==> src/rtl/plab5_mcore_net_to_mem_req_buf.sv <==
// -----------------------------------------------------------------------------
// plab5_mcore_net_to_mem_req_buf
//
// This is the bank-side ingress buffer behind the request network. A network
// message arrives split into two words:
//   - a control word: {dest, src, net opaque, domain, type, mem opaque, addr, len}
//   - a data word, labelled with the requester's domain
// The buffer holds up to two messages. It drops the network header (dest and
// net opaque) and presents a full memory request to the bank. It also reports
// the requester's domain and source core.
//
// Ports
//   clk, reset   clock and asynchronous active-high reset
//   in_control   network control word (nc bits, MSB first as listed above)
//   in_data      request data (md bits)
//   in_val/rdy   input handshake. in_rdy depends only on occupancy.
//   out_msg      {type, mem opaque, addr, len, data}
//   out_domain   requester domain bit
//   out_src      requesting core id
//   out_val/rdy  output handshake. The output is the head entry, so an
//                accepted message appears one cycle after it is taken.
//   drop_count   saturating count of requests dropped for a wrong domain
//
// Optional feature: PLAB5_MCORE_NET_REQ_DOMAIN_CHECK_EN
//   When this macro is defined, a message whose domain differs from
//   p_bank_domain completes its input handshake but is discarded, and
//   drop_count records it. When the macro is undefined, every message is
//   buffered and drop_count is tied to zero.
// -----------------------------------------------------------------------------
module plab5_mcore_net_to_mem_req_buf #(
  parameter int p_num_ports         = 4,
  parameter int p_mem_opaque_nbits  = 8,
  parameter int p_mem_addr_nbits    = 32,
  parameter int p_mem_data_nbits    = 32,
  parameter int p_net_opaque_nbits  = 4,
  parameter int p_net_srcdest_nbits = 3,
  parameter int p_bank_domain       = 0,

  localparam int c_len_nbits = $clog2(p_mem_data_nbits / 8),
  localparam int c_mc_nbits  = 3 + p_mem_opaque_nbits + p_mem_addr_nbits + c_len_nbits,
  localparam int c_nc_nbits  = c_mc_nbits + 1 + p_net_opaque_nbits + 2 * p_net_srcdest_nbits,
  localparam int c_msg_nbits = c_mc_nbits + p_mem_data_nbits
) (
  input  logic                           clk,
  input  logic                           reset,

  input  logic [c_nc_nbits-1:0]          in_control,
  input  logic [p_mem_data_nbits-1:0]    in_data,
  input  logic                           in_val,
  output logic                           in_rdy,

  output logic [c_msg_nbits-1:0]         out_msg,
  output logic                           out_domain,
  output logic [p_net_srcdest_nbits-1:0] out_src,
  output logic                           out_val,
  input  logic                           out_rdy,

  output logic [7:0]                     drop_count
);

  // Bit offsets of the fields in in_control, counted from the LSB.
  localparam int c_dom_bit    = c_mc_nbits;
  localparam int c_nopq_lsb   = c_dom_bit + 1;
  localparam int c_src_lsb    = c_nopq_lsb + p_net_opaque_nbits;
  localparam int c_dest_lsb   = c_src_lsb + p_net_srcdest_nbits;

  // ---------------------------------------------------------------------------
  // Storage. Control fields and data are kept in separate arrays. The domain
  // label is stored with the data, not with the control fields.
  // ---------------------------------------------------------------------------
  logic [c_mc_nbits-1:0]          ctrl_q [2];
  logic [p_net_srcdest_nbits-1:0] src_q  [2];
  logic [p_mem_data_nbits:0]      data_q [2];   // {domain, data}

  logic       head_q, tail_q;
  logic [1:0] count_q;
  logic       head_d, tail_d;
  logic [1:0] count_d;

  logic accept, drop, enq, deq;

  // in_rdy and out_val come only from occupancy.
  assign in_rdy  = (count_q != 2'd2);
  assign out_val = (count_q != 2'd0);

  assign accept = in_val  && in_rdy;
  assign deq    = out_val && out_rdy;

`ifdef PLAB5_MCORE_NET_REQ_DOMAIN_CHECK_EN
  // When this check is enabled, the domain bit decides whether the message is
  // stored. The handshake itself still depends only on occupancy.
  assign drop = accept && (in_control[c_dom_bit] != 1'(p_bank_domain));
`else
  assign drop = 1'b0;
`endif

  assign enq = accept && !drop;

  // ---------------------------------------------------------------------------
  // Next-state logic for the pointers and the occupancy count.
  // ---------------------------------------------------------------------------
  always_comb begin
    // NOTE: every signal driven here gets a default first. A path that leaves
    // a signal unassigned would infer a latch.
    head_d  = head_q;
    tail_d  = tail_q;
    count_d = count_q;
    if (enq) tail_d = ~tail_q;
    if (deq) head_d = ~head_q;
    case ({enq, deq})
      2'b10:   count_d = count_q + 2'd1;
      2'b01:   count_d = count_q - 2'd1;
      default: count_d = count_q;   // neither, or both at once
    endcase
  end

  // NOTE: sequential state is updated with non-blocking assignments only.
  // Every flop then samples values from before the clock edge, whatever the
  // order of the processes.
  always_ff @(posedge clk or posedge reset) begin
    if (reset) begin
      head_q  <= 1'b0;
      tail_q  <= 1'b0;
      count_q <= 2'd0;
    end else begin
      head_q  <= head_d;
      tail_q  <= tail_d;
      count_q <= count_d;
    end
  end

  // NOTE: the entry arrays are not reset. The occupancy count says whether an
  // entry holds a message, and the outputs are forced to zero while the
  // buffer is empty. Stale contents can therefore never reach out_*.
  always_ff @(posedge clk) begin
    if (enq) begin
      ctrl_q[tail_q] <= in_control[c_mc_nbits-1:0];
      src_q[tail_q]  <= in_control[c_src_lsb +: p_net_srcdest_nbits];
      data_q[tail_q] <= {in_control[c_dom_bit], in_data};
    end
  end

  // ---------------------------------------------------------------------------
  // The outputs come from the head entry. The head pointer moves only on a
  // dequeue, so the outputs hold steady while out_rdy is low.
  // ---------------------------------------------------------------------------
  always_comb begin
    out_msg    = '0;
    out_domain = 1'b0;
    out_src    = '0;
    if (out_val) begin
      out_msg    = {ctrl_q[head_q], data_q[head_q][p_mem_data_nbits-1:0]};
      out_domain = data_q[head_q][p_mem_data_nbits];
      out_src    = src_q[head_q];
    end
  end

  // ---------------------------------------------------------------------------
  // Count of dropped requests. It saturates at 255.
  // ---------------------------------------------------------------------------
`ifdef PLAB5_MCORE_NET_REQ_DOMAIN_CHECK_EN
  always_ff @(posedge clk or posedge reset) begin
    if (reset) begin
      drop_count <= 8'd0;
    end else if (drop && (drop_count != 8'hff)) begin
      drop_count <= drop_count + 8'd1;
    end
  end
`else
  assign drop_count = 8'd0;
`endif

  // The buffer ignores these header fields and configuration values. Bank
  // selection already happened in the network.
  logic unused_fields;
  assign unused_fields = ^{in_control[c_dest_lsb +: p_net_srcdest_nbits],
                           in_control[c_nopq_lsb +: p_net_opaque_nbits],
                           1'(p_num_ports), 1'(p_bank_domain)};

endmodule

==> config.mk <==
export PLATFORM = ihp-sg13g2
export DESIGN_NAME = plab5_mcore_net_to_mem_req_buf
export DESIGN_NICKNAME = d
export VERILOG_FILES = /design/src/rtl/plab5_mcore_net_to_mem_req_buf.sv
export SDC_FILE = /design/constraint.sdc
export NUM_CORES = 1
export LEC_CHECK = 0
export ABC_AREA = 1
export ABC_CLOCK_PERIOD_IN_PS = 800
export BUFFER_PORTS_ARGS = -buffer_cell sg13g2_buf_2
export CORE_MARGIN = 30
export CORE_UTILIZATION = 30
export CTS_CLUSTER_SIZE = 7
export DETAILED_ROUTE_END_ITERATION = 10
export GPL_TIMING_DRIVEN = 1
export PLACE_DENSITY = 0.57
export SLEW_MARGIN = 20
export SYNTH_ARGS = -nofsm -noshare
export SYNTH_HDL_FRONTEND = slang
export SYNTH_SLANG_ARGS = --single-unit
export TNS_END_PERCENT = 5
==> constraint.sdc <==
create_clock -name clk -period 0.8 [get_ports clk]
set_input_delay 0.12 -clock clk [delete_from_list [all_inputs] [get_ports clk]]
set_output_delay 0.12 -clock clk [all_outputs]
set_load 0.05 [all_outputs]
==> flow_summary.toml, run 1 <==
[drt]
drt-initial-drc-count = 381
detail_route.vias_per_cell = 5.21
wirelength_um = 42900
detail_route.wl_per_cell_um = 26.5
routed-wl-metal3_um = 19800
detail_route.drc_violations = 0
final_antenna_net_count = 0
firstDrtPassIters = 8
vias = 8443
wl_metal2_um = 22800
metal4_wirelength_um = 318

[global_routing]
grt.total_usage_pct = 6.30
grt_start_max_net_pins = 17
grt_antenna_before_repair = 0
global_route_wire_length_before_repair_um = 65200
globalRoute.totalOverflow = 0
via_count_of_the_first_global_routing_pass = 9218

[pwr]
design_power_total_uw = 52800
cell_internal_pwr_uw = 34800
power.share.sequential_pct = 34.8
p_sw_uw = 18000
pwr_density_cell_nw_per_um2 = 2000
clock_power_share_pct = 16.7
swShare_pct = 34.1
power_frac_comb_pct = 48.5
leakage_uw = 2.16
power.ir.vdd_worst_mv = 58.6

[yosys]
netlist_instances = 1029
yosys.area.top_type_share_pct = 47.3
ys_seq_area_share_pct = 47.3
yosys.area.top_type = "sg13g2_dfrbpq_1"
ys_top_cells_by_area = "sg13g2_dfrbpq_1 (47%), sg13g2_nand2_2 (20%), sg13g2_nand4_1 (10%)"
post_synth.cell_area_avg_um2 = 16.7
yosys_register_bits = 166
ys.warnings.count = 1
ys_types = 22
synthesis.area_um2 = 17200

[setup_path]
timing.critical_path.fanout_max = 8
critical_path_class = "reg2out"
critical_path.slowest_cell = "sg13g2_dfrbpq_2"
critical_path_arrival_ns = 1.21
worstSetupEndpointType = "output pin"
worstPathCellList = "buf_1, buf_4, inv_4, nand2_2, buf_8, buf_8, buf_4, buf_8"
critPathRequiredTime_ns = 0.68
timing.critical_path.slowest_cell_delay_ns = 0.19
start_kind = "flop"
critical_path.most_common_cell = "sg13g2_buf_8"

[timing]
timing.final.crit_period_ns = 1.33
max_fanout_violation_count = 1
timing_worst_slew_pin_value_ns = 0.192
whs_ns = 0.0516
relSlewSlack_pct = 92.4
fin_ws_ns = -0.530
final-setup-viol-count = 247
unrepaired_setup_endpoints_after_global_routing = "yes"
max_slew_violations = 0
period_share_pct = 166
hold_violations = 0
fin_skew_ns = 0.0122
fmax_ghz = 0.752

[layout]
layout.cells.most_common_list = "sg13g2_nand2_2 (319), sg13g2_buf_8 (178), sg13g2_dfrbpq_1 (163)"
utilization_pct = 46.5
post_route_cells_drive_above_1_share_pct = 48.3
area_growth_pct = 53.9
final_common_cell = "sg13g2_nand2_2"
diodes = 0
final-seq-area_um2 = 8140
multiInputGateArea_um2 = 7270
layout.filler_cells = 3340
design.final.nets = 1708

[die]
start_util_pct = 30.2
boundaryPins = 183
die_w_um = 299
die_h_um = 299
floorplan.die_area_um2 = 89600
fp-row-count = 63
floorplan.tapcells = 0
core_area_um2 = 56900

[place]
gp_congestion = 0.527
dp_hpwl_um = 32700
input_output_buffers = 167
setup_slack_placement_ns = -0.250

[cts]
cts_made_buffers = 49
clock-sinks = 166
cts_buffer_depth = 3
clock-root-buffer = "sg13g2_buf_8"
cts.reportedPaths.clkPinSlew_ns = 0.03
worstSkewPairLatency_ns = 0.38
cts_max_level = 5
tritoncts = "built"

[run_status]
status = "complete, but fails checks"
violations = "max-fanout violations, negative setup slack"

[hold_path]
worst_hold_path_type = "in2async"

[flow_run]
maxCapViolations = 0
[synth_stat cells, drive strengths merged]
library cell  number
tielo              1
xnor2              1
tiehi              1
buf              107
nand4            162
nand2            331
nor2b              2
inv               88
a21oi             82
nor2               2
o21ai             82
nand3              4
dfrbpq           166
[flip-flops by register name (all words and copies together) (netlist names)]
signal   flops
count_q      2
tail_q       1
head_q       1
data_q      66
ctrl_q      90
src_q        6
[worst max-delay path: cells and delay by family, from the launching register on]
family	cells	cell delay, ns
flops	1	0.19
simple gates	1	0.08
buf+inv	7	0.55
[per-layer routing]
| metal | vias to the layer above | GRT usage (%) | part of all wire, % |
|---|---|---|---|
| Metal2 | 3772 | 14.8 | 53 |
| Metal5 | - | 0 | 0.0047 |
| Metal4 | 2 | 0.0332 | 0.74 |
| Metal3 | 65 | 10.7 | 46 |
| Metal1 | 4604 | - | - |
[stage by stage]
step           instance area [um^2]  cells  TNS (ns)
2_1_floorplan                 18500   1197    -18.52
3_3_place_gp                  21700   1472    -46.01
3_5_place_dp                  21700   1472    -50.13
4_1_cts                       26300   1615    -69.85
5_1_grt                       26400   1620    -95.04
6_report                      26400   1620    -74.01
[cells by family (layout without fill, tap and decap cells)]
group                  after synthesis  after routing  share of synthesized area (%)
AO/OA/AOI/OAI                      164            164                           8.66
XOR/XNOR                             1              1                         0.0845
buffers and inverters              195            618                           12.4
flip-flops                         166            166                           47.3
other                                2            170                         0.0845
AND/OR/NAND/NOR                    501            501                           31.4
[path summary, 6_finish.rpt]
kind | start | end | slack [ns] | depth (start not counted)
max in group asynchronous | reset | tail_q | 0.73 | 2
min in group clk | in_val | ctrl_q[0][17] | 0.10 | 4
min | reset | head_q | 0.05 | 2
max reg2reg | count_q[0] | ctrl_q[1][26] | -0.27 | 9
min reg2reg | data_q[1][22] | data_q[1][22] | 0.28 | 2
max | count_q[0] | in_rdy | -0.53 | 8
[power by group through the flow]
| stage | Clock [uW] | Sequential [uW] | Combinational (uW) |
|---|---|---|---|
| 4_1_cts | 9030 | 18400 | 25600 |
| 3_5_place_dp | 0 | 18400 | 20400 |
| 2_1_floorplan | 0 | 17900 | 13400 |
| 5_1_grt | 9390 | 18600 | 27400 |
| 6_report | 8840 | 18400 | 25600 |
| 3_3_place_gp | 0 | 18400 | 20300 |
[final cells by class]
| type | count | area share (%) |
|---|---|---|
| flip-flops and latches | 166 | 30.8 |
| repair buffers | 475 | 29.3 |
| multi-input cells | 666 | 27.5 |
| clock buffers | 49 | 5.69 |
| tie cells | 170 | 4.67 |
| inverters | 88 | 1.90 |
| clock inverters | 6 | 0.123 |
[repair_timing]
item / 4_1_cts / 5_1_grt
setup endpoints to repair: 248 / 248
setup buffers: 6 / 5
resized for setup: 240 / 10
hold endpoints to repair: 164 / 0
cloned: 0 / 0
pin swaps: 15 / 13
hold buffers: 82 / 0
(Power assumes the default switching activity.)
==> inputs of run 2 (changes only) <==
--- a/config.mk
+++ b/config.mk
@@ -14,6 +14,7 @@
 export DETAILED_ROUTE_END_ITERATION = 10
 export GPL_TIMING_DRIVEN = 1
 export PLACE_DENSITY = 0.57
+export REMOVE_ABC_BUFFERS = 1
 export SLEW_MARGIN = 20
 export SYNTH_ARGS = -nofsm -noshare
 export SYNTH_HDL_FRONTEND = slang
==> flow_summary.toml, run 2 (same netlist as run 1, synthesis figures left out) <==
[cts]
cts_max_level = 5
worstSkewPairLatency_ns = 0.38
cts_made_buffers = 49
clock-root-buffer = "sg13g2_buf_8"
clock-sinks = 166
cts_buffer_depth = 3
tritoncts = "built"
cts.reportedPaths.clkPinSlew_ns = 0.03

[die]
die_h_um = 299
boundaryPins = 183
floorplan.tapcells = 0
core_area_um2 = 56900
start_util_pct = 30.2
die_w_um = 299
floorplan.die_area_um2 = 89600
fp-row-count = 63

[timing]
fin_skew_ns = 0.00857
timing.final.crit_period_ns = 1.32
relSlewSlack_pct = 92.4
totalNegativeSetupSlack_ns = -67.59
max_slew_violations = 0
fmax_ghz = 0.757
hold_violations = 0
whs_ns = 0.0490
period_share_pct = 165
fin_ws_ns = -0.521
timing_worst_slew_pin_value_ns = 0.192
final-setup-viol-count = 247
unrepaired_setup_endpoints_after_global_routing = "yes"
max_fanout_violation_count = 1

[setup_path]
setup.worst_path.start = "count_q[1]"
timing.critical_path.fanout_max = 8
critPathRequiredTime_ns = 0.68
rr_worst_depth = 8
critical_path.most_common_cell = "sg13g2_buf_16"
worstSetupEndpointType = "output pin"
critical_path.slowest_cell = "sg13g2_dfrbpq_2"
critical_path_class = "reg2out"
critical_path_arrival_ns = 1.20
start_kind = "flop"
worstReg2RegStart = "count_q[0]"
timing.critical_path.slowest_cell_delay_ns = 0.18
worstPathCellList = "nor2_2, inv_4, buf_16, buf_16, buf_16, o21ai_1, a21oi_2, buf_8"

[layout]
post_route_cells_drive_above_1_share_pct = 48.3
layout.cells.most_common_list = "sg13g2_nand2_2 (319), sg13g2_buf_8 (174), sg13g2_dfrbpq_1 (163)"
final_common_cell = "sg13g2_nand2_2"
utilization_pct = 46.9
finish.instance_area_um2 = 26700
design.final.nets = 1705
area_growth_pct = 55.3
diodes = 0
max_flop_register = "ctrl_q"
largest_register_ffs = 90
reg_top3 = "ctrl_q: 90 flops, data_q: 66 flops, src_q: 6 flops"

[pwr]
power.ir.vdd_worst_mv = 28.2
pwr_density_cell_nw_per_um2 = 2000
leakage_uw = 2.16

[global_routing]
grt.total_usage_pct = 6.17
metal2_usage_pct = 15.1
global_route_wire_length_before_repair_um = 63900
grt_start_max_net_pins = 17
top_usage_layer = "Metal2"
globalRoute.totalOverflow = 0
grtUsagemetal4_pct = 0.0760
via_count_of_the_first_global_routing_pass = 9117
grt_antenna_before_repair = 0
groute.layer.metal3.usage_pct = 9.99

[place]
gp_congestion = 0.516
placedInstanceArea_um2 = 21700
setup_slack_placement_ns = -0.346
input_output_buffers = 167
dp_hpwl_um = 32200

[flow_run]
maxCapViolations = 0

[drt]
detail_route.vias_per_cell = 5.24
vias = 8474
final_antenna_net_count = 0
firstDrtPassIters = 4
wirelength_um = 42700
drt-initial-drc-count = 331
detail_route.drc_violations = 0
detail_route.wl_per_cell_um = 26.4

[run_status]
status = "complete, but fails checks"
violations = "max-fanout violations, negative setup slack"

[hold_path]
worst_hold_path_type = "in2async"
-- run 2: changes by cell type in the layout (fill, tap and decap cells not counted) --
cell            change
sg13g2_buf_4        -9
sg13g2_buf_8        -4
sg13g2_a21oi_1      -1
sg13g2_buf_16      +10
sg13g2_a21oi_2      +1
-- run 2: worst paths after layout --
kind	slack [ns]	endpoint
worst max register to register	-0.23	ctrl_q[0][38]
worst max-delay path	-0.52	out_msg[35]
worst min-delay path	0.05	count_q[0]
min in group clk	0.13	ctrl_q[1][13]
max in group asynchronous	0.73	head_q
worst min register to register	0.28	ctrl_q[1][24]
-- run 2: final cells by class --
cell class	instances	area [um^2]
tie	170	1230
timing repair buffer	472	7990
sequential	166	8140
inverter	88	503
fill	3301	30200
clock buffer	49	1500
clock inverter	6	32.7
multi-input combinational	666	7280
-- run 2: what timing repair did --
item | CTS | global route
pin swaps | 20 | 15
hold buffers | 82 | 0
setup buffers | 5 | 5
endpoints found under the setup margin | 247 | 247
resized for setup | 241 | 49
endpoints found under the hold margin | 164 | 0
-- run 2: report_power, final --
group          internal, uW  switching, uW
clock network          5960           2890
logic                 12600          13600
registers             16600           1710
total                 35200          18200
-- run 2: worst max-delay path: cells and delay by family (launching register included) --
kind            cells  cell delay, ns
buf+inv             5            0.40
flops               1            0.18
compound gates      2            0.14
simple gates        1            0.09
-- run 2: layer usage --
metal	wire [um]	up-vias
Metal1	-	4597
Metal2	23600	3787
Metal3	18600	90
Metal4	467	0
Metal5	0	-
-- run 2: metrics by stage --
stage / std cells / total power [uW]
2_1_floorplan: 1090 / 25700
3_3_place_gp: 1468 / 38300
5_1_grt: 1617 / 56000
4_1_cts: 1612 / 52600
6_report: 1617 / 53400
3_5_place_dp: 1470 / 38600
==> inputs of run 3 (changes only) <==
--- a/config.mk
+++ b/config.mk
@@ -9,11 +9,10 @@
 export ABC_CLOCK_PERIOD_IN_PS = 800
 export BUFFER_PORTS_ARGS = -buffer_cell sg13g2_buf_2
 export CORE_MARGIN = 30
-export CORE_UTILIZATION = 30
+export CORE_UTILIZATION = 40
 export CTS_CLUSTER_SIZE = 7
 export DETAILED_ROUTE_END_ITERATION = 10
 export GPL_TIMING_DRIVEN = 1
-export PLACE_DENSITY = 0.57
 export REMOVE_ABC_BUFFERS = 1
 export SLEW_MARGIN = 20
 export SYNTH_ARGS = -nofsm -noshare
==> flow_summary.toml, run 3 (same netlist as run 1, synthesis figures left out) <==
[place]
dp_cells = 1465
gp_congestion = 0.534
placedInstanceArea_um2 = 21400
input_output_buffers = 167
dp_hpwl_um = 30900

[drt]
detail_route.wl_per_cell_um = 25.9
vias = 8601
firstDrtPassIters = 4
wirelength_um = 41600
drt-initial-drc-count = 454
final_antenna_net_count = 0
detail_route.drc_violations = 0
metal4_wirelength_um = 903
detail_route.vias_per_cell = 5.36
routed-wl-metal3_um = 17600
wl_metal2_um = 23200

[global_routing]
globalRoute.totalOverflow = 0
grt_antenna_before_repair = 0
global_route_wire_length_before_repair_um = 63200
grt_start_max_net_pins = 17
grt.total_usage_pct = 7.54
via_count_of_the_first_global_routing_pass = 9157

[layout]
max_flop_register = "ctrl_q"
design.final.nets = 1693
layout.cells.most_common_list = "sg13g2_nand2_2 (320), sg13g2_buf_8 (170), sg13g2_dfrbpq_1 (163)"
utilization_pct = 62.1
finish.instance_area_um2 = 26200
post_route_cells_drive_above_1_share_pct = 48.1
largest_register_ffs = 90
reg_top3 = "ctrl_q: 90 flops, data_q: 66 flops, src_q: 6 flops"
layout.filler_cells = 2112
area_growth_pct = 52.6
finalNonFillerCells = 1605
diodes = 0
final_common_cell = "sg13g2_nand2_2"

[cts]
cts_buffer_depth = 3
cts.reportedPaths.clkPinSlew_ns = 0.03
clock-sinks = 166
cts_max_level = 5
tritoncts = "built"
worstSkewPairLatency_ns = 0.38
clock-root-buffer = "sg13g2_buf_8"
cts_made_buffers = 49

[timing]
hold_violations = 0
fin_skew_ns = 0.0105
max_fanout_violation_count = 1
fmax_ghz = 0.769
period_share_pct = 163
max_slew_violations = 0
timing_worst_slew_pin_value_ns = 0.178
final-setup-viol-count = 247
relSlewSlack_pct = 92.9
totalNegativeSetupSlack_ns = -60.29
whs_ns = 0.0657
timing.final.crit_period_ns = 1.30
unrepaired_setup_endpoints_after_global_routing = "yes"
fin_ws_ns = -0.500

[die]
boundaryPins = 183
die_w_um = 267
core_area_um2 = 42200
start_util_pct = 40.7
floorplan.die_area_um2 = 71400
fp-row-count = 54
die_h_um = 267
floorplan.tapcells = 0

[setup_path]
reg2reg_slack_ns = -0.21
reg2reg_to = "data_q[1][31]"
critical_path_class = "reg2out"
rr_worst_depth = 7
critical_path_arrival_ns = 1.18
critPathRequiredTime_ns = 0.68
worstReg2RegStart = "count_q[1]"
worstSetupEndpointType = "output pin"
start_kind = "flop"
timing.critical_path.fanout_max = 6

[flow_run]
maxCapViolations = 0

[run_status]
status = "complete, but fails checks"
violations = "max-fanout violations, negative setup slack"

[pwr]
power.ir.vdd_worst_mv = 50.0
pwr_density_cell_nw_per_um2 = 2000
leakage_uw = 1.28

[hold_path]
worst_hold_path_type = "in2async"
## run 3: cell types whose count changed in the layout (fill, tap and decap cells not counted), sizes merged
| cell | before | now |
|---|---|---|
| buf | 439 | 427 |
## run 3: metal layers
layer   track usage, %  share of wire, %  vias up
Metal5               0                 0        -
Metal1               -                 -     4554
Metal2            19.3                56     3917
Metal4          0.0418               2.2        0
Metal3            11.6                42      130
## run 3: timing repair
item,4_1_cts,5_1_grt
gates cloned,0,0
resized for setup,237,43
setup endpoints to repair,247,247
hold endpoints to repair,163,0
setup buffers,1,2
hold buffers,82,0
pin swaps,11,7
## run 3: worst max-delay path, cell delays in order, from the launching register on
cell and delay, ns:
sg13g2_dfrbpq_2 0.19, sg13g2_nor2_2 0.05, sg13g2_inv_4 0.08, sg13g2_buf_2 0.11
sg13g2_buf_2 0.10, sg13g2_o21ai_1 0.08, sg13g2_a21oi_2 0.09, sg13g2_buf_8 0.11
## run 3: layout make-up
type                       count  area, um^2  area share, %
clock inverter                 6        32.7          0.125
multi-input combinational    666        7260           27.7
inverter                      88         503           1.92
sequential                   166        8140           31.0
timing repair buffer         460        7550           28.8
tie                          170        1230           4.71
clock buffer                  49        1500           5.74
## run 3: worst max-delay path by stage
| stage | from | endpoint | slack (ns) |
|---|---|---|---|
| floorplan | count_q[0] | tail_q | -3.81 |
| global placement | count_q[0] | data_q[1][24] | -0.21 |
| detailed placement | in_val | ctrl_q[0][37] | -0.30 |
| CTS | count_q[1] | out_msg[14] | -0.52 |
| global route | count_q[0] | out_msg[31] | -0.60 |
| finish | count_q[0] | out_msg[31] | -0.50 |
## run 3: through the flow
step	power, uW	setup slack [ns]
2_1_floorplan	25700	-3.81
4_1_cts	51600	-0.523
3_5_place_dp	38300	-0.297
3_3_place_gp	38000	-0.210
5_1_grt	55000	-0.600
6_report	52500	-0.500
## run 3: power breakdown
| part | switching, uW | internal (uW) |
|---|---|---|
| registers | 1730 | 16600 |
| clock network | 2830 | 5950 |
| logic | 13400 | 12000 |
| total | 18000 | 34600 |
